[src/rtl/adc_pkg.sv]
// Shared types and widths for the ADC acquisition write path.
package adc_pkg;

  localparam int SAMPLE_W = 16;
  localparam int FIFO_W   = 64;

  typedef enum logic {IDLE, FILL} pack_state_t;

  typedef logic [FIFO_W-1:0] fifo_word_t;

endpackage

[src/rtl/adc_sample_packer_if.sv]
// Write port of the 64-bit dual-clock FIFO as seen from the packer.
interface adc_sample_packer_if;
  import adc_pkg::*;

  logic       wrreq;
  fifo_word_t wr_data;
  logic       wrfull;

  modport master (output wrreq, output wr_data, input wrfull);
  modport slave  (input wrreq, input wr_data, output wrfull);

endinterface

[src/rtl/sat_counter.sv]
// Saturating up-counter; a same-cycle clear and increment yields a count of one.
module sat_counter #(
  parameter int W = 16
) (
  input  logic         clk,
  input  logic         rst_n,
  input  logic         inc,
  input  logic         clr,
  output logic [W-1:0] count
);

  // Clear first, then apply the increment, stopping at all-ones.
  always_ff @(posedge clk or negedge rst_n) begin
    if (!rst_n) begin
      count <= '0;
    end else if (clr) begin
      count <= inc ? W'(1) : '0;
    end else if (inc && (count != '1)) begin
      count <= count + W'(1);
    end
  end

endmodule

[src/rtl/adc_sample_packer.sv]
// Packs four ADC samples into one FIFO word, aligned to the channel-0 marker,
// with a single pending word to ride out short FIFO-full periods.
//
//   state | meaning
//   IDLE  | waiting for an enabled channel-0 sample
//   FILL  | collecting lanes; index selects the next lane
module adc_sample_packer
  import adc_pkg::*;
#(
  parameter int SAMPLE_W         = 16,
  parameter int SAMPLES_PER_WORD = 4,
  parameter int DROP_CNT_W       = 16
) (
  input  logic                  wrclk,
  input  logic                  clear_n,
  input  logic                  enable,
  input  logic                  sample_valid,
  input  logic [SAMPLE_W-1:0]   sample_data,
  input  logic                  sample_first,
  input  logic                  clr_stat,
  adc_sample_packer_if.master   fifo,
  output logic [DROP_CNT_W-1:0] drop_count,
  output logic                  overflow,
  output logic                  align_err
);

  localparam int IDX_W = (SAMPLES_PER_WORD > 1) ? $clog2(SAMPLES_PER_WORD) : 1;
  localparam logic [IDX_W-1:0] LAST_IDX = IDX_W'(SAMPLES_PER_WORD - 1);

  pack_state_t      state;
  logic [IDX_W-1:0] idx;
  fifo_word_t       acc;
  logic             pend_valid;
  fifo_word_t       pend_word;

  logic             accept;
  logic             realign;
  logic [IDX_W-1:0] lane_idx;
  logic             word_done;
  logic             wrreq_i;
  logic             drop;
  fifo_word_t       next_word;

  // Decode the incoming sample: which lane it lands in and whether it closes a word.
  always_comb begin
    accept    = sample_valid & enable & ((state == FILL) | sample_first);
    realign   = (state == FILL) & enable & sample_valid & sample_first & (idx != '0);
    lane_idx  = sample_first ? '0 : idx;
    word_done = accept & (lane_idx == LAST_IDX);
    wrreq_i   = pend_valid & ~fifo.wrfull;
    drop      = word_done & pend_valid & ~wrreq_i;
    next_word = acc;
    for (int l = 0; l < SAMPLES_PER_WORD; l++) begin
      if (lane_idx == IDX_W'(l)) begin
        next_word[l*SAMPLE_W +: SAMPLE_W] = sample_data;
      end
    end
  end

  assign fifo.wrreq   = wrreq_i;
  assign fifo.wr_data = pend_word;

  // Framing FSM, pending word and sticky flags.
  always_ff @(posedge wrclk or negedge clear_n) begin
    if (!clear_n) begin
      state      <= IDLE;
      idx        <= '0;
      acc        <= '0;
      pend_valid <= 1'b0;
      pend_word  <= '0;
      overflow   <= 1'b0;
      align_err  <= 1'b0;
    end else begin
      if (!enable) begin
        state <= IDLE;
        idx   <= '0;
      end else if (accept) begin
        state <= FILL;
        acc   <= next_word;
        idx   <= word_done ? '0 : lane_idx + IDX_W'(1);
      end

      // Oldest word wins: a completion only loads when the slot is free or draining.
      if (word_done && (!pend_valid || wrreq_i)) begin
        pend_valid <= 1'b1;
        pend_word  <= next_word;
      end else if (wrreq_i) begin
        pend_valid <= 1'b0;
      end

      overflow  <= (overflow  & ~clr_stat) | drop;
      align_err <= (align_err & ~clr_stat) | realign;
    end
  end

  sat_counter #(.W(DROP_CNT_W)) u_drop_cnt (
    .clk   (wrclk),
    .rst_n (clear_n),
    .inc   (drop),
    .clr   (clr_stat),
    .count (drop_count)
  );

endmodule

[src/flat_wrapper.sv]
// flat-port wrapper written by rule: the top's interface ports become plain ports
module adc_sample_packer_flat import adc_pkg::*;
#(
  parameter int SAMPLE_W         = 16,
  parameter int SAMPLES_PER_WORD = 4,
  parameter int DROP_CNT_W       = 16
)
  (wrclk, clear_n, enable, sample_valid, sample_data, sample_first, clr_stat, drop_count, overflow, align_err, fifo_wrreq, fifo_wr_data, fifo_wrfull);
  adc_sample_packer_if fifo_i ();
  input  logic wrclk;
  input  logic clear_n;
  input  logic enable;
  input  logic sample_valid;
  input  logic [SAMPLE_W-1:0] sample_data;
  input  logic sample_first;
  input  logic clr_stat;
  output logic [DROP_CNT_W-1:0] drop_count;
  output logic overflow;
  output logic align_err;
  output wire logic [$bits(fifo_i.wrreq)-1:0] fifo_wrreq;
  output wire logic [$bits(fifo_i.wr_data)-1:0] fifo_wr_data;
  input wire logic [$bits(fifo_i.wrfull)-1:0] fifo_wrfull;
  assign fifo_wrreq = fifo_i.wrreq;
  assign fifo_wr_data = fifo_i.wr_data;
  assign fifo_i.wrfull = fifo_wrfull;
  adc_sample_packer #(.SAMPLE_W(SAMPLE_W), .SAMPLES_PER_WORD(SAMPLES_PER_WORD), .DROP_CNT_W(DROP_CNT_W)) u_core (.wrclk(wrclk), .clear_n(clear_n), .enable(enable), .sample_valid(sample_valid), .sample_data(sample_data), .sample_first(sample_first), .clr_stat(clr_stat), .fifo(fifo_i), .drop_count(drop_count), .overflow(overflow), .align_err(align_err));
endmodule
[config.mk]
export PLATFORM = asap7
export DESIGN_NAME = adc_sample_packer_flat
export DESIGN_NICKNAME = d
export VERILOG_FILES = /design/src/rtl/adc_pkg.sv /design/src/rtl/adc_sample_packer_if.sv /design/src/rtl/sat_counter.sv /design/src/rtl/adc_sample_packer.sv /design/src/flat_wrapper.sv
export SDC_FILE = /design/constraint.sdc
export NUM_CORES = 1
export LEC_CHECK = 0
export BUFFER_PORTS_ARGS = -buffer_cell BUFx2_ASAP7_75t_R
export CAP_MARGIN = 25
export CORE_MARGIN = 1.2
export CORE_UTILIZATION = 45
export CORNER = BC
export CTS_BUF_LIST = BUFx2_ASAP7_75t_R
export DETAILED_ROUTE_END_ITERATION = 16
export GPL_TIMING_DRIVEN = 0
export PLACE_DENSITY = 0.79
export REMOVE_ABC_BUFFERS = 1
export SYNTH_ARGS = -nofsm -noshare
export SYNTH_HDL_FRONTEND = slang
export SYNTH_SLANG_ARGS = --single-unit
[constraint.sdc]
# times in ps, capacitances in fF
create_clock -name wrclk -period 190 [get_ports wrclk]
set_input_delay 28.5 -clock wrclk [delete_from_list [all_inputs] [get_ports wrclk]]
set_output_delay 28.5 -clock wrclk [all_outputs]
set_load 2 [all_outputs]
Word level (Yosys, flattened, before mapping). Index checks and enable logic that the tools add are counted.

Flip-flop bits (word level): 150. Latch bits: 0. Bits of input ports: 23. ROM bits: 0. Output and inout port bits: 83. Bits in writable memories: 0. Memories: 0.

Equality and inequality tests: 5. Multiplexer cells: 15. Add/subtract/negate cells: 2. Bitwise gates (word level): 18. Order comparisons: 0. Multipliers: 0. Reduce and logical (&&, ||, !) cells: 9. Div/mod/pow operators: 0. Shifts and indexed selects: 0.

Operators by type and width (number): $mux W16 (6); $add A16 B1 Y16 const B (1); $ne A16 B16 Y1 const B (1); $and A1 B1 Y1 (12); $mux W2 (4); $reduce_bool A2 Y1 (3); $mux W1 (5); $eq A2 B2 Y1 const B (2); $not A1 Y1 (3); $or A1 B1 Y1 (3); $add A2 B1 Y2 const B (1); $eq A2 B1 Y1 const B (1); $logic_and A1 B1 Y1 (2); $logic_not A2 Y1 (1); $ne A2 B1 Y1 const B (1); $reduce_and A2 Y1 (1); $logic_not A1 Y1 (1); $logic_or A1 B1 Y1 (1).

Logic depth before layout (Yosys ltp). Gate-level depths: netlist of the first run.

Depth in word-level cells: 8. Gate-level depth with buffers: 8.

Hierarchy. From an unflattened synthesis of the first run, not the netlist that was laid out.

Cell total of the unflattened synthesis: 683. Area, all modules: 99.173 µm².

Modules (own cells, without submodules): adc_sample_packer (cells each 580, times used 1, area an instance 84.826 µm², seq. area each 44.731 µm²); sat_counter (cells each 103, times used 1, area an instance 14.347 µm², seq. area each 6.065 µm²).

Worst setup path after synthesis of the first run. No wires, ideal clock.

Path type: reg2reg. From: register u_core.u_drop_cnt.count[0]. To: register u_core.u_drop_cnt.count[15]. Setup time: 14.8 ps. Data required time: 175.2 ps. Cell stages (with the launch flop): 6. Setup slack: -15.7 ps. Arrival: 190.8 ps. Buffers on the path: 0. Cells stage by stage: DFFASRHQNx1 OR4x1 OR3x2 OR5x1 OA21x2 NOR2x1.

Cells in the longest elaborated chain, start to end: 3. Elaborated cells on any way between the ends: 6. Those cells by class: add/sub: 1; eq/ne: 1; mux: 2; reduce/logical: 2.

Ends and longest elaborated chain: start: declaration (line sat_counter.sv:9) `output logic [W-1:0] count`; start signal: assignment (line sat_counter.sv:17) `count <= inc ? W'(1) : '0;`; start signal: assignment (line sat_counter.sv:19) `count <= count + W'(1);`; $add A16 B1 Y16 or $ne A16 B16 Y1 (tied branches) (line sat_counter.sv:19, sat_counter.sv:18); $mux W16 or $logic_and A1 B1 Y1 (tied branches) (line sat_counter.sv:18) `end else if (inc && (count != '1)) begin`; $mux W16 or $reduce_bool A2 Y1 (tied branches).

Parallel ways exist; a longest one is shown, timed or not. The select of a mux whose other input is x is not followed. A chain may end at the register's enable or synchronous reset.

Worst setup path after layout of the first run.
From: register u_core.u_drop_cnt.count[2]. To: register u_core.u_drop_cnt.count[15].

Same word-level chain as after synthesis.

==> run metrics, run 1 <==
status=finished, violations left; violated checks=setup timing; DRC=0; Area contributors post-synth=DFFASRHQNx1 (54%), AO21x1 (6.7%), AOI21x1 (6.2%); CP endpoint kind=flip-flop; Synth top area share=54.0%; placed cell areas=108 µm²; final worst-path setup slack=-25.2 ps; Die Ht=roughly 17 µm; Critical Path Max Stage Delay=~56 ps; synthesized area=94.1 µm²; layout cell share with drive strength beyond 1=between 30% and 40%; clk slew on worst S/H paths=roughly 30 ps; CTS H-tree depth=4; total CTS buffers=17; final-layout fill cell count=~1000; total core area=roughly 210 µm²; Hold WC Path Type=input port to flip-flop; Worst-Margin Slew=approximately 130 ps; Power Internal=1.56 mW; die area=between 200 and 300 µm²; RSZ-0062 raised after global routing=true; drt wl/cell=between 2 and 2.5 µm; final instance area=126 µm²; clock share of power=~26%; first-pass GRT wire length=3760 µm; Cell variety after synth=31; initial DRC count=150; GR Overflow Total=0; Critical Path End=u_core.u_drop_cnt.count[15]$_DFFE_PN0P_; Core Util, Final=60.9%; Nets=993; total track usage=10.7%; Switching Share=a little over a third; Slew Limit Fails=0; warnings from Yosys=1; drt total wl=roughly 2600 µm; root buffer cell=BUFx2; routed length on M2=roughly 870 µm; antenna cells=0; Clock Skew=4.90 ps; TritonCTS clock tree=done; kind of critical path=flip-flop to flip-flop; Worst path slowest cell=DFFASRHQNx1; most frequent cells in the layout=BUFx2 (176), DFFASRHQNx1 (134), TIEHIx1 (134); clock sink count=around 130; Synth Instances=630; most common cell after layout, fill and taps aside=BUFx2; 1st-pass router iterations=4; Avg Vias per Cell=between 7 and 8; # IOs=between 100 and 150; worst r2r path cells=5; DRT antenna net count=0; largest net degree at the start of global routing=63; Max Clock Freq=4650 MHz; CP Launch Point=u_core.u_drop_cnt.count[2]$_DFFE_PN0P_; fin cells=approximately 1100; Power, Total=approximately 2.4 mW; Seq. cell area=slightly above 50 µm²; later-pin clock latency in the skew report=61 ps; Cell Pwr Density=about 19000 mW/mm²; CP Launch Type=flip-flop; sequential fraction of the synthesis area=54.0%; max-cap viol count=0; worst-path cell chain=OR4x1 > OR3x2 > OR5x1 > OA21x2 > NOR2x1; CP required=238 ps; port bufs=approximately 110; synthesis-to-layout area growth=33.4%; Core Rows=53; Final GP Congestion=between 0.5 and 0.6; width of the die=between 15 and 20 µm; Switch Pwr=845 µW; Critical Path AT=between 200 and 300 ps; P_leak=~77 nW; Max VDD drop=0.00636 V; CP max FO=7; Finish-stage setup viols=94; post-synthesis register bit count=roughly 130; Comb pwr share=23.5%; setup_tns=-1175 ps; Final Hold Fails=0; Post-Syn Area per Cell=0.149 µm²; routed length on M4=418 µm; WL M3=between 1000 and 1500 µm; placed insts=about 920; DP Wirelength=around 1300 µm; Tcrit/Tclk final=113%; initial core utilization=~46%; Worst R2R End=u_core.u_drop_cnt.count[15]$_DFFE_PN0P_; r2r startpoint=u_core.u_drop_cnt.count[2]$_DFFE_PN0P_; headroom to the max-slew limit=about 59%; min cycle time layout=about 220 ps; area of the multi-input gates=between 30 and 40 µm²; Synth area leader=DFFASRHQNx1; vias in the first global route=about 6700; CTS Buffer Depth=2; flop-to-flop setup slack=-25 ps; Sequential Power Share=50.8%; Vias=7680
layout make-up:
type | instances | share of cell area (%)
Timing Repair inverter | 1 | 0.0697
Clock buffer | 17 | 0.987
Inverter | 90 | 3.23
Timing Repair Buffer | 231 | 16.7
Clock inverter | 15 | 0.999
Multi-Input combinational cell | 361 | 30.5
Sequential cell | 134 | 40.5
Tie cell | 134 | 4.67
Tap cell | 106 | 2.46
metal layers:
layer | vias to the layer above | track usage, % | share of wire [%]
M7 | - | 0 | 0
M6 | 0 | 0 | 0
M5 | 0 | 2.58 | 2.9
M4 | 86 | 3.63 | 16
M3 | 742 | 21.1 | 48
M2 | 4212 | 25.1 | 33
M1 | 2640 | - | -
cells in the mapped netlist:
| cell type | count |
|---|---|
| OR3x1 | 14 |
| BUFx6f | 2 |
| NOR3x2 | 1 |
| OA21x2 | 6 |
| BUFx2 | 54 |
| NOR3x1 | 2 |
| XNOR2x1 | 1 |
| XNOR2x2 | 3 |
| AND2x2 | 9 |
| OR4x1 | 7 |
| AND5x2 | 1 |
| TIEHIx1 | 1 |
| BUFx3 | 2 |
| OR5x1 | 1 |
| OR3x2 | 2 |
| AO32x1 | 1 |
| AND3x1 | 22 |
| AO21x1 | 72 |
| OR5x2 | 1 |
| AND5x1 | 17 |
| OR2x2 | 3 |
| OAI21x1 | 6 |
| AND3x2 | 1 |
| AOI21x1 | 50 |
| INVx2 | 1 |
| OA211x2 | 33 |
| AOI211x1 | 3 |
| NAND2x1 | 38 |
| INVx1 | 89 |
| DFFASRHQNx1 | 134 |
| NOR2x1 | 53 |
sequential cells by signal, summed over array words and instances (netlist names):
| signal | count |
|---|---|
| u_core.overflow | 1 |
| u_core.acc | 48 |
| u_core.idx | 2 |
| u_core.pend_valid | 1 |
| u_core.u_drop_cnt.count | 16 |
| u_core.fifo.wr_data | 64 |
| u_core.align_err | 1 |
| u_core.state | 1 |
power by group through the flow:
stage | registers, mW | logic [mW] | clock network (mW)
after floorplan | 1.23 | 0.334 | 0
after global placement | 1.25 | 0.438 | 0
after detailed placement | 1.24 | 0.452 | 0
after CTS | 1.21 | 0.536 | 0.616
after global routing | 1.23 | 0.592 | 0.654
final | 1.22 | 0.565 | 0.617
cell families after synthesis:
logic type      share of synthesized area, %
xor+xnor                               0.697
compound gates                          19.1
other cells                           0.0465
simple gates                            17.3
flops                                   54.0
buf+inv                                 8.88
repair_timing:
item / CTS / global route
setup endpoints to repair: 129 / 125
setup buffers: 53 / 13
hold buffers: 47 / 8
gates cloned: 17 / 7
pin swaps: 28 / 36
resized for setup: 46 / 26
endpoints found under the hold margin: 127 / 8
worst min-delay path by stage:
stage,startpoint,end,cells after the start
2_1_floorplan,clear_n,u_core.acc[0]$_DFFE_PN0P_,0
3_3_place_gp,u_core.overflow$_DFF_PN0_,u_core.overflow$_DFF_PN0_,1
3_5_place_dp,clear_n,u_core.u_drop_cnt.count[2]$_DFFE_PN0P_,1
4_1_cts,sample_data[3],u_core.fifo.wr_data[51]$_DFFE_PN0P_,4
5_1_grt,sample_data[8],u_core.fifo.wr_data[56]$_DFFE_PN0P_,4
6_report,sample_data[12],u_core.fifo.wr_data[60]$_DFFE_PN0P_,4
worst max-delay path: cells and delay by family (launching register included):
kind | cells | cell delay [ps]
simple gates | 4 | 121
flops | 1 | 56
compound gates | 1 | 22
metrics by stage:
stage | hold WS (ps) | setup WS, ps
after global placement | 38.4 | -278
after floorplan | 11.6 | -188
final | 4.95 | -25.2
after CTS | 0.0117 | -24.0
after global routing | 0.113 | -28.4
after detailed placement | 33.3 | -131
(Power assumes the default switching activity.)
==> run 2, diff against run 1 <==
SKIP_CTS_REPAIR_TIMING = 1   (was unset)
==> run 2 against run 1 <==
The run still ends with setup timing unresolved. Setup slack lost 11 ps. Routed wire length shrank 9.0%. Fmax shrank 5.0%. Register-to-register slack lost 11 ps. Combinational power shrank 7.8%. Sequential cell count is the same. Largest cell class unchanged.
==> run metrics, run 2 (same netlist as run 1, synthesis figures left out) <==
first-pass GRT wire length=3020 µm (-20%); setup_tns=-2016 ps (-841 ps); Clock Skew=5.29 ps (+0.388 ps); max reg flops=64 (unchanged); Buffers & Inverters on Critical Path=3 (+3); routed length on M2=841 µm (-2.8%); Vias=7384 (-3.9%); Tcrit/Tclk final=119% (+5.9 points); Nets=971 (-2.2%); width of the die=16.9 µm (unchanged); Max Clock Freq=4420 MHz (-5.0%); drt wl/cell=2.21 µm (-7.1%); layout cell share with drive strength beyond 1=34.1% (-2.0 points); DRT antenna net count=0 (unchanged); worst-path cell chain=BUFx3 > NOR2x2 > AND5x2 > NAND2x2 > BUFx6f > BUFx16f > AOI21x1; CP required=235 ps (-2 ps); final instance area=123 µm² (-1.9%); DP Wirelength=1250 µm (unchanged); status=finished, violations left; later-pin clock latency in the skew report=61 ps (about the same); Slew Limit Fails=0 (unchanged); max-cap viol count=0 (unchanged); delay-heaviest family, CP=simple AND/OR/NAND/NOR gates; synthesis-to-layout area growth=30.8%; drt total wl=2360 µm (-9.0%); Die Ht=16.9 µm (unchanged); P_leak=74.3 nW (-3.1%); Critical Path AT=272 ps (+9 ps); CP endpoint kind=flip-flop; most frequent cells in the layout=BUFx2 (172), DFFASRHQNx1 (134), TIEHIx1 (134); antenna cells=0 (unchanged); headroom to the max-slew limit=62.9% (+3.6 points); root buffer cell=BUFx2; 1st-pass router iterations=4 (unchanged); GR Overflow Total=0 (unchanged); CP Launch Type=flip-flop; Worst-Margin Slew=119 ps (-11.6 ps); Finish-stage setup viols=104 (+11%); CP max FO=8 (+1); area of the multi-input gates=37.4 µm² (-2.2%); min cycle time layout=226 ps (+11.2 ps); die area=284 µm² (unchanged); total CTS buffers=17 (unchanged); total core area=206 µm² (unchanged); placed cell areas=108 µm² (unchanged); Hold WC Path Type=input port to flip-flop; Avg Vias per Cell=6.92 (-1.9%); clk slew on worst S/H paths=30 ps (about the same); final worst-path setup slack=-36.4 ps (-11.2 ps); Final Hold Fails=0 (unchanged); CTS H-tree depth=4 (unchanged); routed length on M4=302 µm (-28%); TritonCTS clock tree=done; Seq. cell area=50.8 µm² (unchanged); largest net degree at the start of global routing=63 (unchanged); vias in the first global route=5834 (-13%); WL M3=1150 µm (-6.7%); final-layout fill cell count=1022 (+0.69%); violated checks=setup timing; Cell Pwr Density=19100 mW/mm² (-0.28%); Core Rows=53 (unchanged); initial DRC count=123 (-18%); most common cell after layout, fill and taps aside=BUFx2; Max VDD drop=0.00641 V (+0.87%); initial core utilization=45.6% (unchanged); total track usage=8.28% (-2.4 points); # IOs=106 (unchanged); DRC=0 (unchanged); Final GP Congestion=0.530 (unchanged); CTS Buffer Depth=2 (unchanged); RSZ-0062 raised after global routing=true; Critical Path Max Stage Delay=51 ps (-5 ps); Worst path slowest cell=DFFASRHQNx1; port bufs=105 (unchanged); kind of critical path=flip-flop to flip-flop; clock sink count=134 (unchanged)
[run 2: cell types whose count changed in the layout (fill, tap and decap cells not counted), sizes merged]
cell   previous run  this run
AND5             19        20
AND2             16        13
AO21             73        72
AND3             24        23
NAND2            41        40
BUF             248       231
[run 2: where the power goes]
part	switching, mW	leakage (nW)	internal (mW)	total, mW
registers	0.118	15.8	1.10	1.22
logic	0.259	56.8	0.261	0.521
clock network	0.444	1.65	0.171	0.615
total	0.821	74.3	1.53	2.35
[run 2: per-stage QoR]
stage               hold slack (ps)  cells  setup slack, ps  utilization (%)  total power [mW]
floorplan                      11.6    705             -188                -              1.56
global placement               38.4    916             -278             51.5              1.69
detailed placement             33.3    921             -131             52.3              1.70
CTS                           -34.3    953             -136             53.5              2.29
global route                 -0.203   1067            -39.7             59.7              2.43
finish                         3.91   1067            -36.4             59.7              2.35
[run 2: layout make-up]
type | count | share of cell area [%]
multi-input combinational | 356 | 30.4
inverter | 90 | 3.28
timing repair buffer | 214 | 15.7
clock buffer | 17 | 1.01
tap | 106 | 2.51
timing repair inverter | 1 | 0.0474
clock inverter | 15 | 1.02
sequential | 134 | 41.3
tie | 134 | 4.76
[run 2: final timing paths]
path	slack [ps]	start	to	cells past startpoint
max in group asynchronous	129	clear_n	u_core.fifo.wr_data[8]$_DFFE_PN0P_	5
min in group asynchronous	11	clear_n	u_core.u_drop_cnt.count[3]$_DFFE_PN0P_	5
min reg2reg	39	u_core.fifo.wr_data[27]$_DFFE_PN0P_	u_core.fifo.wr_data[27]$_DFFE_PN0P_	1
max reg2reg	-36	u_core.idx[0]$_DFFE_PN0P_	u_core.fifo.wr_data[18]$_DFFE_PN0P_	7
max	-36	u_core.idx[0]$_DFFE_PN0P_	u_core.fifo.wr_data[18]$_DFFE_PN0P_	7
min	4	clr_stat	u_core.u_drop_cnt.count[8]$_DFFE_PN0P_	4
[run 2: worst reg2reg max path, stage by stage (launching register included)]
cell,delay [ps]
DFFASRHQNx1,51
BUFx3,21
NOR2x2,13
AND5x2,43
NAND2x2,26
BUFx6f,25
BUFx16f,18
AOI21x1,15
[run 2: layer usage]
metal	global-route usage, %	part of all wire, %
M2	20.1	36
M3	15.6	49
M4	2.90	13
M5	2.14	2.6
M6	0	0
M7	0	0
==> run 3, diff against run 2 <==
CORE_MARGIN = unset   (was 1.2)
==> run 3 against run 2 <==
The run still ends with setup timing unresolved. Sequential cell count unchanged. Register-to-register slack better by 12 ps. Worst hold slack better by 1.0 ps. Non-clock buffer count up 16. Critical endpoint is now u_core.u_drop_cnt.count[15]$_DFFE_PN0P_.
==> run metrics, run 3 (same netlist as run 1, synthesis figures left out) <==
die area=271 µm² (-4.7%); M3 Track Usage GR=16.1% (+0.44 points); total track usage=8.48% (+0.20 points); Buffers & Inverters on Critical Path=0 (-3); max-cap viol count=0 (unchanged); 1st-pass router iterations=4 (unchanged); hold path depth=4 (unchanged); # IOs=106 (unchanged); Core Rows=53 (unchanged); final worst-path setup slack=-24.4 ps (+12.0 ps); r2r startpoint=u_core.idx[1]$_DFFE_PN0P_; drt total wl=2330 µm (-1.3%); Worst R2R End=u_core.u_drop_cnt.count[15]$_DFFE_PN0P_; status=finished, violations left; CP required=236 ps (about the same); most common cell after layout, fill and taps aside=BUFx2; headroom to the max-slew limit=61.1% (-1.8 points); Final Hold Fails=0 (unchanged); largest net degree at the start of global routing=59 (-6.3%); max reg flops=64 (unchanged); Hold Path End=u_core.u_drop_cnt.count[8]$_DFFE_PN0P_; kind of critical path=flip-flop to flip-flop; placed cell areas=108 µm² (-0.24%); CTS Buffer Depth=2 (unchanged); CP endpoint kind=flip-flop; CTS H-tree depth=4 (unchanged); Hold WC Path Type=input port to flip-flop; Core Util, Final=60.6% (+0.96 points); width of the die=16.5 µm (-2.4%); CP max FO=6 (-2); most frequent cells in the layout=BUFx2 (173), DFFASRHQNx1 (134), TIEHIx1 (134); total CTS buffers=17 (unchanged); Die Ht=16.5 µm (-2.4%); Power, Total=2.34 mW (-0.69%); DP Wirelength=1220 µm (-2.3%); antenna cells=0 (unchanged); worst-path cell chain=OR3x1 > OR5x2 > OR5x1 > OA21x2 > NOR2x1; Max VDD drop=0.00511 V (-20%); Nets=987 (+1.6%); later-pin clock latency in the skew report=60 ps (about the same); Critical Path AT=261 ps (-11 ps); initial core utilization=45.6% (unchanged); GR M2 Demand/Resource=20.1% (-0.042 points); CP Launch Type=flip-flop; Tcrit/Tclk final=113% (-6.3 points); M4 Track Usage GR=2.90% (about the same); vias in the first global route=5800 (-0.58%); initial DRC count=109 (-11%); root buffer cell=BUFx2; min cycle time layout=214 ps (-12.0 ps); Vias=7326 (-0.79%); final instance area=125 µm² (+1.6%); drt wl/cell=2.15 µm (-2.6%); first-pass GRT wire length=2920 µm (-3.3%); delay-heaviest family, CP=simple AND/OR/NAND/NOR gates; violated checks=setup timing; Critical Path Max Stage Delay=59 ps (+8 ps); P_leak=76.6 nW (+3.2%); min-delay src=clr_stat; clock sink count=134 (unchanged); port bufs=105 (unchanged); RSZ-0062 raised after global routing=true; layout cell share with drive strength beyond 1=35.6% (+1.4 points); total core area=206 µm² (unchanged); Worst path slowest cell=DFFASRHQNx1; Slew Limit Fails=0 (unchanged); DRT antenna net count=0 (unchanged); flop-to-flop setup slack=-24 ps (+12 ps); clk slew on worst S/H paths=29 ps (about the same); worst r2r path cells=5 (-2); Cell Pwr Density=18700 mW/mm² (-2.3%); Clock Skew=4.83 ps (-0.463 ps); Final GP Congestion=0.544 (+2.7%); TritonCTS clock tree=done; Avg Vias per Cell=6.77 (-2.2%); DRC=0 (unchanged); Finish-stage setup viols=100 (-3.8%); Worst-Margin Slew=124 ps (+5.71 ps); GR peak layer=M2; synthesis-to-layout area growth=33.0%; GR Overflow Total=0 (unchanged); Max Clock Freq=4660 MHz (+5.6%)
[run 3: worst min-delay path, cell delays in order]
cell and delay, ps:
BUFx2 10, BUFx2 14, BUFx2 19, AOI211x1 8
[run 3: report_power, final]
group / leakage [nW] / switching, mW / total [mW] / internal, mW
Sequential: 15.8 / 0.122 / 1.22 / 1.10
Combinational: 59.3 / 0.259 / 0.530 / 0.271
Clock: 1.49 / 0.424 / 0.585 / 0.161
Total: 76.6 / 0.805 / 2.34 / 1.53
[run 3: layer usage]
layer  part of all wire, %  wire length, µm
M4                      13              312
M2                      34              799
M6                       0                0
M3                      49             1130
M7                       0                0
M5                     3.6               84
[run 3: how the worst max path moves through the flow]
stage / from / to / slack, ps / cells after the start
floorplan: u_core.idx[0]$_DFFE_PN0P_ / u_core.fifo.wr_data[48]$_DFFE_PN0P_ / -188 / 4
global placement: u_core.idx[0]$_DFFE_PN0P_ / u_core.fifo.wr_data[52]$_DFFE_PN0P_ / -277 / 4
detailed placement: u_core.idx[1]$_DFFE_PN0P_ / u_core.acc[35]$_DFFE_PN0P_ / -147 / 5
CTS: u_core.idx[1]$_DFFE_PN0P_ / u_core.acc[35]$_DFFE_PN0P_ / -147 / 5
global route: u_core.idx[1]$_DFFE_PN0P_ / u_core.u_drop_cnt.count[8]$_DFFE_PN0P_ / -27 / 5
finish: u_core.idx[1]$_DFFE_PN0P_ / u_core.u_drop_cnt.count[15]$_DFFE_PN0P_ / -24 / 5
[run 3: final cells by class]
type,count,area (µm²)
clock buffers,17,1.24
tie cells,134,5.86
fillers,1006,81.2
flip-flops and latches,134,50.8
clock inverters,14,1.08
well taps,106,3.09
repair buffers,230,21.3
repair inverters,1,0.0583
inverters,90,4.04
multi-input cells,356,37.6
[run 3: per-stage QoR]
stage          cells  hold slack [ps]  TNS, ps  worst slack, ps
6_report        1082             4.93    -1405            -24.4
5_1_grt         1082           -0.208    -1621            -26.8
4_1_cts          951            -32.5   -13356             -147
3_5_place_dp     920             34.8   -12844             -147
3_3_place_gp     916             38.4   -22587             -277
2_1_floorplan    705             11.6   -14484             -188
